===== config.mk =====
export PLATFORM = ihp-sg13g2
export DESIGN_NAME = receiver
export DESIGN_NICKNAME = d
export VERILOG_FILES = /design/src/rtl/receiver.sv
export SDC_FILE = /design/constraint.sdc
export NUM_CORES = 1
export LEC_CHECK = 0
export ABC_AREA = 1
export BUFFER_PORTS_ARGS = -buffer_cell sg13g2_buf_2
export CORE_AREA = 18 18 81 84
export CTS_CLUSTER_DIAMETER = 150
export DETAILED_ROUTE_END_ITERATION = 10
export DIE_AREA = 0 0 99 102
export HOLD_SLACK_MARGIN = 0.06
export PLACE_DENSITY_LB_ADDON = 0.08
export SYNTH_ARGS = -nofsm -noshare
export SYNTH_HDL_FRONTEND = slang
export SYNTH_SLANG_ARGS = --single-unit

===== constraint.sdc =====
create_clock -name clk -period 3.4 [get_ports clk]
set_clock_uncertainty 0.2 [all_clocks]
set_input_delay 1.02 -clock clk [delete_from_list [all_inputs] [get_ports clk]]
set_output_delay 1.02 -clock clk [all_outputs]
set_load 0.005 [all_outputs]

===== src/rtl/receiver.sv =====
`default_nettype none
// ============================================================================
// Module   : receiver
// Brief    : Serial-to-parallel receive stage, MSB first, with valid/ack
//            handshake, truncated-frame and overrun reporting.
// Revision : 1.0 - initial release
// ============================================================================
module receiver #(
    parameter int WIDTH = 8
) (
    input  logic             clk,
    input  logic             rst,
    input  logic             serial_in,
    input  logic             wake,
    input  logic             ack,
    output logic [WIDTH-1:0] parout,
    output logic             data_valid,
    output logic             frame_err,
    output logic             overrun,
    output logic             busy
);

    localparam int CW = $clog2(WIDTH);

    localparam logic [1:0] c_idle     = 2'd0;
    localparam logic [1:0] c_shift    = 2'd1;
    localparam logic [1:0] c_wait_low = 2'd2;

    localparam logic [CW-1:0] c_last = CW'(WIDTH - 1);
    localparam logic [CW-1:0] c_one  = CW'(1);

    logic [1:0]       r_state, w_state_nx;
    logic [WIDTH-1:0] r_shreg, w_shreg_nx;
    logic [CW-1:0]    r_cnt, w_cnt_nx;
    logic [WIDTH-1:0] r_parout, w_parout_nx;
    logic             r_data_valid, w_data_valid_nx;
    logic             r_frame_err;
    logic             r_overrun, w_overrun_nx;
    logic             r_busy;
    logic             w_complete;
    logic             w_abort;

    always_ff @(posedge clk or posedge rst) begin
        if (rst) begin
            r_state      <= c_idle;
            r_shreg      <= '0;
            r_cnt        <= '0;
            r_parout     <= '0;
            r_data_valid <= 1'b0;
            r_frame_err  <= 1'b0;
            r_overrun    <= 1'b0;
            r_busy       <= 1'b0;
        end else begin
            r_state      <= w_state_nx;
            r_shreg      <= w_shreg_nx;
            r_cnt        <= w_cnt_nx;
            r_parout     <= w_parout_nx;
            r_data_valid <= w_data_valid_nx;
            r_frame_err  <= w_abort;
            r_overrun    <= w_overrun_nx;
            r_busy       <= (w_state_nx != c_idle);
        end
    end

    always_comb begin
        w_state_nx  = r_state;
        w_shreg_nx  = r_shreg;
        w_cnt_nx    = r_cnt;
        w_parout_nx = r_parout;
        w_complete  = 1'b0;
        w_abort     = 1'b0;
        case (r_state)
            c_idle: begin
                if (wake) begin
                    w_shreg_nx = {{(WIDTH-1){1'b0}}, serial_in};
                    w_cnt_nx   = c_one;
                    w_state_nx = c_shift;
                end
            end
            c_shift: begin
                if (wake) begin
                    if (r_cnt == c_last) begin
                        w_parout_nx = {r_shreg[WIDTH-2:0], serial_in};
                        w_complete  = 1'b1;
                        w_cnt_nx    = '0;
                        w_state_nx  = c_wait_low;
                    end else begin
                        w_shreg_nx = {r_shreg[WIDTH-2:0], serial_in};
                        w_cnt_nx   = r_cnt + c_one;
                    end
                end else begin
                    w_abort    = 1'b1;
                    w_cnt_nx   = '0;
                    w_state_nx = c_idle;
                end
            end
            c_wait_low: begin
                // Bits arriving while wake stays high past a full frame are dropped.
                if (!wake) begin
                    w_state_nx = c_idle;
                end
            end
            default: begin
                w_state_nx = c_idle;
            end
        endcase
    end

    always_comb begin
        w_data_valid_nx = r_data_valid;
        w_overrun_nx    = r_overrun;
        if (w_complete) begin
            // An ack on the completing edge consumes the old frame, so no overrun.
            w_data_valid_nx = 1'b1;
            w_overrun_nx    = ack ? 1'b0 : (r_overrun | r_data_valid);
        end else if (ack) begin
            w_data_valid_nx = 1'b0;
            w_overrun_nx    = 1'b0;
        end
    end

    assign parout     = r_parout;
    assign data_valid = r_data_valid;
    assign frame_err  = r_frame_err;
    assign overrun    = r_overrun;
    assign busy       = r_busy;

endmodule
`default_nettype wire

==> summary.md, run 1 <==
| Metric | Value |
|---|---|
| Cell area power density | 243 nW/um^2 |
| Worst setup EP type | asynchronous set/reset pin |
| Wirelength, routed | 2650 um |
| Tapcells | 0 |
| Kind of critical path | in2async |
| Vias per cell | 5.38 |
| Hold path depth | 2 |
| Tmin final | 1.77 ns |
| Sw frac | 0.147 |
| Wl on Metal2 | 1430 um |
| Area contributors post-synth | dfrbpq_1, nand2_1, o21ai_1 |
| Peak supply drop | 2.20 mV |
| CTS max path bufs | 2 |
| Sequential area share after synthesis | 0.630 |
| IO Port Bufs | 16 |
| Metal3 WL | 1190 um |
| DPL Wire Length | 2070 um |
| Post-route ant nets | 0 |
| Setup violations, final | 0 |
| Slew Viols, Final | 0 |
| LEAKAGE | 125 nW |
| Synth Net Count | 115 |
| Iteration count of the initial detailed-routing pass | 5 |
| # IOs | 17 |
| CTS root buffer | buf_2 |
| CP most frequent cell | buf_1 |
| Hold_sp | r_shreg[5]$_DFFE_PP0P_ |
| R2r setup slk | 2.29 ns |
| Clock H-tree levels | 2 |
| Yosys top cell by area | dfrbpq_1 |
| Worst r2r src | r_state[1]$_DFF_PP0_ |
| Reg2Reg Depth | 6 |
| Post-DP Area | 2040 sq um |
| Post-CTS Hold Buffers | 0 |
| Synthesis-to-finish area growth | 11.7% |
| Nets | 144 |
| Max-fanout violation count | 0 |
| Post-CTS sizing | 0 |
| Final setup margin | 1.63 ns |
| Crit path DAT | 1.60 ns |
| Maximum fanout along the worst path | 8 |
| WL Metal4 | 26 um |
| Pre-CTS WS | 1.41 ns |
| GRT overflow | 0 |
| CTS tree | done |
| Mean Syn Cell Area | 17.0 sq um |
| #FFs+latches synth | 24 |
| FP Rows | 17 |
| Drt wl/cell | 19.4 um |
| Clock power share | 0.166 |
| Vias in the first global route | 768 |
| Initial antenna violation count | 0 |
| Net Sw Power | 0.0744 mW |
| RSZ-0062 raised after global routing | false |
| Die H | 102 um |
| Diode count | 0 |
| Warnings, synthesis | 1 |
| Worst relative slew slack | 0.910 |
| Hold Crit Endpoint | r_shreg[5]$_DFFE_PP0P_ |
| CP Launch Type | input port |
| Mapped Area | 1870 sq um |
| Worst-Margin Slew | 0.225 ns |
| Clock Latency Late Sink | 0.20 ns |
| CP max-delay cell | buf_1 |
| Die area | 10100 sq um |
| Peak Freq | 564 MHz |
| Largest net degree at the start of global routing | 9 |
| GPL Wtd Cong | 0.449 |
| Clock tree sinks | 24 |
| Total track usage | 0.0421 |
| Critical Path RT | 3.23 ns |
| Number of max-cap violations | 0 |
| Status | finished, final reports clean |
| Cts bufs inserted | 5 |
| Worst Hold Class | reg2reg |
| Power share of the sequential group | 0.781 |
| Comb pwr share | 0.052 |
| DR vias | 737 |
| Ratio of cells with drive above 1 in the final layout | 0.212 |
| Core area | 4010 sq um |
| First-pass GRT wire length | 4480 um |
| Cell count after synthesis | 110 |
| Count of filler cells inserted in the layout | 248 |
| CP Cell Sequence | buf_2 > inv_1 > buf_1 > buf_1 |
| Cell internal pwr | 0.431 mW |
| Die Wd | 99 um |
| Tcrit/Tclk final | 0.522 |
| Starting density of the core | 0.465 |
| Reg clk slew, reported paths | 0.07 ns |
| Setup Fix Bufs, Post-CTS | 0 |
| Yosys top cell area share | 0.630 |
| Final Instance Area | 2080 sq um |
| Setup TNS | 0 ns |
| Synth unique cells | 14 |
| DRC | 0 |
| Reg-to-reg endpoint | parout[2]$_DFFE_PP0P_ |
| Initial drt markers | 57 |
| Slowest cell delay on critical path | 0.24 ns |
| Hold Vio Cnt, Final | 0 |
-- layout by cell type (no fill, tap or decap) --
| cell | n |
|---|---|
| inv_4 | 1 |
| nor2_2 | 2 |
| nand2_2 | 4 |
| nand3_1 | 8 |
| nor2b_2 | 1 |
| xnor2_1 | 1 |
| nand2_1 | 30 |
| a21oi_1 | 1 |
| dfrbpq_1 | 24 |
| nand2b_1 | 1 |
| o21ai_1 | 12 |
| inv_1 | 16 |
| buf_2 | 21 |
| nor2_1 | 8 |
| buf_1 | 7 |
-- power by group through the flow --
stage | Combinational [mW] | Clock (mW) | Sequential [mW]
3_5_place_dp | 0.0270 | 0 | 0.402
5_1_grt | 0.0304 | 0.0957 | 0.395
3_3_place_gp | 0.0267 | 0 | 0.402
2_1_floorplan | 0.0173 | 0 | 0.402
4_1_cts | 0.0272 | 0.0874 | 0.395
6_report | 0.0265 | 0.0840 | 0.395
-- Yosys cell counts, drive strengths merged --
| master | n |
|---|---|
| a21oi | 1 |
| buf | 1 |
| dfrbpq | 24 |
| inv | 17 |
| nand2 | 34 |
| nand2b | 1 |
| nand3 | 8 |
| nor2 | 10 |
| nor2b | 1 |
| o21ai | 12 |
| xnor2 | 1 |
-- registers in the layout, summed over array words and instances (netlist names) --
name / cells
frame_err: 1
r_shreg: 7
r_cnt: 3
r_state: 2
data_valid: 1
parout: 8
busy: 1
overrun: 1
-- metal layers --
metal   track usage  vias up  share of wire
Metal5            0        -         0.0023
Metal4            0        2         0.0098
Metal3       0.0706        7           0.45
Metal2        0.101      315           0.54
Metal1            -      413              -
-- cell families (layout without fill, tap and decap cells) --
family / after synthesis / after routing / synth area share
AO/OA/AOI/OAI: 13 / 13 / 0.0632
XOR/XNOR: 1 / 1 / 0.00778
buffers and inverters: 18 / 45 / 0.0652
flip-flops: 24 / 24 / 0.630
AND/OR/NAND/NOR: 54 / 54 / 0.233
-- metrics by stage --
| step | total power, mW | hold WS, ns | utilization | std cells |
|---|---|---|---|---|
| 3_5_place_dp | 0.429 | 0.0810 | 0.508 | 132 |
| 2_1_floorplan | 0.419 | 0.0655 | - | 110 |
| 4_1_cts | 0.510 | 0.101 | 0.519 | 137 |
| 6_report | 0.506 | 0.0979 | 0.519 | 137 |
| 5_1_grt | 0.521 | 0.114 | 0.519 | 137 |
| 3_3_place_gp | 0.429 | 0.0775 | 0.508 | 132 |
-- worst max path at each step --
stage          startpoint                      to  depth (start not counted)
2_1_floorplan         rst          busy$_DFF_PP0_                          1
3_3_place_gp          rst     overrun$_DFFE_PP0P_                          4
3_5_place_dp          rst  data_valid$_DFFE_PP0P_                          4
4_1_cts               rst  data_valid$_DFFE_PP0P_                          4
5_1_grt               rst     overrun$_DFFE_PP0P_                          4
6_report              rst  data_valid$_DFFE_PP0P_                          4
-- critical path, delay by kind of cell --
| family | cells | cell delay [ns] |
|---|---|---|
| buffers and inverters | 4 | 0.59 |
-- cell type report --
type                    count  area, sq um  area share
flip-flops and latches     24         1180       0.564
repair buffers             23          196      0.0941
clock buffers               5         45.4      0.0218
inverters                  17         98.0      0.0470
multi-input cells          68          568       0.273
Power figures use the tool's default switching activity.
==> run 2: changes to the inputs <==
==> constraint.sdc (replaced) <==
create_clock -name clk -period 1.85 [get_ports clk]
set_clock_uncertainty 0.2 [all_clocks]
set_input_delay 0.555 -clock clk [delete_from_list [all_inputs] [get_ports clk]]
set_output_delay 0.555 -clock clk [all_outputs]
set_load 0.005 [all_outputs]
==> summary.md, run 2 (synthesized netlist as in run 1, its figures left out) <==
| Metric | Value |
|---|---|
| Setup Fix Bufs, Post-CTS | 0 (unchanged) |
| Status | finished, final reports clean |
| Drt wl/cell | 19.5 um (+0.57%) |
| Kind of critical path | in2reg |
| Crit path DAT | 1.13 ns (-0.47 ns) |
| # IOs | 17 (unchanged) |
| CP Launch Type | input port |
| Sequential Area | 1180 sq um (unchanged) |
| Cell area power density | 443 nW/um^2 (+82%) |
| Count of filler cells inserted in the layout | 242 (-2.4%) |
| Hold Vio Cnt, Final | 0 (unchanged) |
| Slew Viols, Final | 0 (unchanged) |
| GRT overflow | 0 (unchanged) |
| Initial antenna violation count | 0 (unchanged) |
| Tapcells | 0 (unchanged) |
| Post-CTS sizing | 0 (unchanged) |
| LEAKAGE | 126 nW (+0.81%) |
| Final Instance Area | 2100 sq um (+0.70%) |
| Metal3 WL | 1160 um (-2.4%) |
| CP max-delay cell | buf_1 |
| DRC | 0 (unchanged) |
| Slowest cell delay on critical path | 0.16 ns (-0.08 ns) |
| Post-Place Cells | 134 (+1.5%) |
| Vias in the first global route | 814 (+6.0%) |
| Maximum fanout along the worst path | 8 (unchanged) |
| Peak Freq | 793 MHz |
| Largest register FFs | 8 (unchanged) |
| Final Non-Filler Cells | 139 (+1.5%) |
| Reg clk slew, reported paths | 0.06 ns (about the same) |
| Largest net degree at the start of global routing | 9 (unchanged) |
| Critical Path RT | 1.72 ns (-1.51 ns) |
| Wirelength, routed | 2710 um (+2.0%) |
| Clock tree sinks | 24 (unchanged) |
| CTS tree | done |
| Clock Latency Late Sink | 0.20 ns (about the same) |
| Total power | 0.929 mW (+84%) |
| GPL Wtd Cong | 0.452 (+0.67%) |
| Fin util | 0.523 (+0.00362) |
| Die area | 10100 sq um (unchanged) |
| DR vias | 736 (-0.14%) |
| DPL Wire Length | 2120 um (+2.9%) |
| Post-route ant nets | 0 (unchanged) |
| Wl on Metal2 | 1530 um (+6.4%) |
| Pre-CTS WS | 0.380 ns (-1.03 ns) |
| Worst Hold Class | reg2reg |
| Multi-input gate area | 568 sq um (unchanged) |
| Setup violations, final | 0 (unchanged) |
| CTS max path bufs | 2 (unchanged) |
| Synthesis-to-finish area growth | 12.5% |
| Commonest non-fill, non-tap cells in the layout | nand2_1, dfrbpq_1, buf_2 |
| Die Wd | 99 um (unchanged) |
| Tcrit/Tclk final | 0.682 |
| RSZ-0062 raised after global routing | false |
| Max-fanout violation count | 0 (unchanged) |
| Diode count | 0 (unchanged) |
| Post-DP Area | 2050 sq um (+0.71%) |
| Initial drt markers | 37 (-35%) |
| Most common cell after layout, fill and taps aside | nand2_1 |
| Die H | 102 um (unchanged) |
| WL Metal4 | 25 um (-3.8%) |
| Total track usage | 0.0427 (+0.000521) |
| Number of max-cap violations | 0 (unchanged) |
| Iteration count of the initial detailed-routing pass | 4 (-1) |
| IO Port Bufs | 16 (unchanged) |
| Ratio of cells with drive above 1 in the final layout | 0.209 (-0.00305) |
| First-pass GRT wire length | 4590 um (+2.6%) |
| Peak supply drop | 2.34 mV (+6.7%) |
| Tmin final | 1.26 ns |
| Worst relative slew slack | 0.916 (+0.00542) |
| CP Cell Sequence | buf_2 > inv_1 > nor2_2 > nand2_2 > buf_1 > o21ai_1 |
| FP Rows | 17 (unchanged) |
| CTS root buffer | buf_2 |
| Setup TNS | 0 ns (unchanged) |
| Starting density of the core | 0.465 (unchanged) |
| Worst setup EP type | flop |
| Nets | 146 (+1.4%) |
| Cts bufs inserted | 5 (unchanged) |
| Vias per cell | 5.29 (-1.6%) |
| Final setup margin | 0.589 ns (-1.04 ns) |
| Clock H-tree levels | 2 (unchanged) |
| DR top layer | Metal4 |
| Post-CTS Hold Buffers | 0 (unchanged) |
| Worst-Margin Slew | 0.212 ns (-0.0136 ns) |
| Core area | 4010 sq um (unchanged) |
| Worst hold slack | 0.0959 ns (-0.00198 ns) |
==> run 2: changes by cell type in the layout (fill, tap and decap cells not counted) <==
cell / change
buf_1: +2
==> run 2: worst paths after layout <==
path                                   startpoint                      to  slack (ns)  cells after the start
max                                          wake   parout[2]$_DFFE_PP0P_        0.59                      6
min                        r_shreg[2]$_DFFE_PP0P_  r_shreg[2]$_DFFE_PP0P_         0.1                      2
max reg2reg                  r_state[0]$_DFF_PP0_   parout[2]$_DFFE_PP0P_        0.72                      5
min reg2reg                r_shreg[2]$_DFFE_PP0P_  r_shreg[2]$_DFFE_PP0P_         0.1                      2
max in group asynchronous                     rst    r_cnt[2]$_DFFE_PP0P_        0.74                      3
min in group asynchronous                     rst  r_shreg[6]$_DFFE_PP0P_        0.42                      2
==> run 2: final cells by class <==
class / count / area share
flip-flops and latches: 24 / 0.561
multi-input cells: 68 / 0.271
repair buffers: 25 / 0.100
inverters: 17 / 0.0467
clock buffers: 5 / 0.0216
==> run 2: critical path: cells and delay by family <==
kind	cells	cell delay [ns]
compound gates	1	0.10
simple gates	2	0.20
buf+inv	3	0.27
==> run 2: per-layer routing <==
metal	vias up	GRT usage
Metal4	0	0
Metal1	421	-
Metal5	-	0
Metal2	309	0.110
Metal3	6	0.0654
==> run 2: power breakdown <==
group | switching (mW) | internal, mW
clock | 0.0995 | 0.0541
sequential | 0.00677 | 0.720
combinational | 0.0301 | 0.0191
==> run 3: changes to the inputs <==
==> constraint.sdc (replaced) <==
create_clock -name clk -period 1.2 [get_ports clk]
set_clock_uncertainty 0.2 [all_clocks]
set_input_delay 0.36 -clock clk [delete_from_list [all_inputs] [get_ports clk]]
set_output_delay 0.36 -clock clk [all_outputs]
set_load 0.005 [all_outputs]
==> summary.md, run 3 (synthesized netlist as in run 1, its figures left out) <==
| Metric | Value |
|---|---|
| # IOs | 17 (unchanged) |
| Diode count | 0 (unchanged) |
| IO Port Bufs | 16 (unchanged) |
| Setup Fix Bufs, Post-CTS | 0 (unchanged) |
| Vias per cell | 5.53 (+4.5%) |
| Post-CTS Hold Buffers | 0 (unchanged) |
| Ratio of cells with drive above 1 in the final layout | 0.241 (+0.0325) |
| DR vias | 780 (+6.0%) |
| CP Launch Type | flop |
| Worst setup EP type | flop |
| FP Rows | 17 (unchanged) |
| Top delay family on crit path | simple AND/OR/NAND/NOR gates |
| Iteration count of the initial detailed-routing pass | 4 (unchanged) |
| Initial drt markers | 41 (+11%) |
| CTS tree | done |
| Wirelength, routed | 2900 um (+7.1%) |
| Peak supply drop | 5.48 mV (+130%) |
| Post-Place Cells | 136 (+1.5%) |
| Max-fanout violation count | 0 (unchanged) |
| Post-route ant nets | 0 (unchanged) |
| Final Non-Filler Cells | 141 (+1.4%) |
| Worst relative slew slack | 0.947 (+0.0314) |
| GRT Metal3 Usage | 0.0643 (-0.00111) |
| Reg clk slew, reported paths | 0.07 ns (about the same) |
| CP most frequent cell | nand2_2 |
| Fin util | 0.532 (+0.00860) |
| Nets | 148 (+1.4%) |
| Number of max-cap violations | 0 (unchanged) |
| DPL Wire Length | 2230 um (+4.8%) |
| Setup violations, final | 0 (unchanged) |
| Global-route Metal2 utilization | 0.115 (+0.00517) |
| Tcrit/Tclk final | 0.873 |
| GPL Wtd Cong | 0.448 (-0.69%) |
| Core area | 4010 sq um (unchanged) |
| Peak Freq | 955 MHz |
| Die area | 10100 sq um (unchanged) |
| Hold Vio Cnt, Final | 0 (unchanged) |
| Slew Viols, Final | 0 (unchanged) |
| Final setup margin | 0.153 ns (-0.437 ns) |
| Pre-CTS WS | -0.00345 ns (-0.384 ns) |
| Status | finished, final reports clean |
| Kind of critical path | reg2reg |
| Drt wl/cell | 20.6 um (+5.5%) |
| Crit path DAT | 0.92 ns (-0.21 ns) |
| CTS max path bufs | 2 (unchanged) |
| Clock H-tree levels | 2 (unchanged) |
| LEAKAGE | 125 nW (-0.93%) |
| CTS root buffer | buf_2 |
| Cell area power density | 675 nW/um^2 (+52%) |
| Largest register FFs | 8 (unchanged) |
| CP bufs+invs | 2 (-1) |
| Most common cell after layout, fill and taps aside | nand2_1 |
| CP Cell Sequence | inv_4 > nand2_2 > nor2_2 > nand2_2 > buf_4 > o21ai_1 |
| DRC | 0 (unchanged) |
| Worst-Margin Slew | 0.133 ns (-0.0788 ns) |
| RSZ-0062 raised after global routing | false |
| Tapcells | 0 (unchanged) |
| Slowest cell delay on critical path | 0.22 ns (+0.06 ns) |
| Initial antenna violation count | 0 (unchanged) |
| Maximum fanout along the worst path | 8 (unchanged) |
| GRT overflow | 0 (unchanged) |
| Worst Hold Class | in2reg |
| Commonest non-fill, non-tap cells in the layout | nand2_1, dfrbpq_1, buf_2 |
| CP max-delay cell | dfrbpq_1 |
| Cts bufs inserted | 5 (unchanged) |
| Vias in the first global route | 795 (-2.3%) |
| Total track usage | 0.0435 (+0.000834) |
| Clock tree sinks | 24 (unchanged) |
| Post-CTS sizing | 0 (unchanged) |
| First-pass GRT wire length | 4710 um (+2.5%) |
| Top Usage Layer GRT | Metal2 |
| Largest net degree at the start of global routing | 9 (unchanged) |
| Die Wd | 99 um (unchanged) |
| Metal4 GRT Util | 0 (unchanged) |
| Starting density of the core | 0.465 (unchanged) |
| Tmin final | 1.05 ns |
| Die H | 102 um (unchanged) |
| Synthesis-to-finish area growth | 14.3% |
| Critical Path RT | 1.07 ns (-0.65 ns) |
| Clock Latency Late Sink | 0.19 ns (about the same) |
## run 3: final timing paths
| check | start | depth (start not counted) | endpoint | slack, ns |
|---|---|---|---|---|
| setup / recovery | r_state[1]$_DFF_PP0_ | 6 | parout[0]$_DFFE_PP0P_ | 0.15 |
| hold / removal | wake | 2 | frame_err$_DFF_PP0_ | 0.09 |
| setup reg to reg | r_state[1]$_DFF_PP0_ | 6 | parout[0]$_DFFE_PP0P_ | 0.15 |
| hold reg to reg | r_shreg[0]$_DFFE_PP0P_ | 2 | r_shreg[0]$_DFFE_PP0P_ | 0.10 |
| max in group asynchronous | rst | 3 | data_valid$_DFFE_PP0P_ | 0.37 |
| min in group asynchronous | rst | 2 | r_shreg[5]$_DFFE_PP0P_ | 0.22 |
## run 3: power by group
group | switching [mW] | internal (mW) | total, mW
Clock | 0.156 | 0.0836 | 0.240
Combinational | 0.0487 | 0.0312 | 0.0799
Sequential | 0.0107 | 1.11 | 1.12
## run 3: per-stage QoR
step	power [mW]	hold WS [ns]	cell area, sq um	TNS, ns
floorplan	1.19	0.0655	1870	0
CTS	1.45	0.0817	2130	0
finish	1.44	0.0904	2130	0
global route	1.48	0.0717	2130	0
detailed placement	1.22	0.0810	2090	-0.00345
global placement	1.22	0.0769	2090	0
## run 3: layer usage
| metal | vias up | wire, um |
|---|---|---|
| Metal5 | - | 0 |
| Metal4 | 0 | 5 |
| Metal1 | 420 | - |
| Metal2 | 355 | 1690 |
| Metal3 | 5 | 1200 |
## run 3: layout make-up
| class | instances | area (sq um) |
|---|---|---|
| clock buffer | 5 | 45.4 |
| fill | 235 | 1880 |
| inverter | 17 | 98.0 |
| multi-input combinational | 68 | 568 |
| sequential | 24 | 1180 |
| timing repair buffer | 27 | 245 |
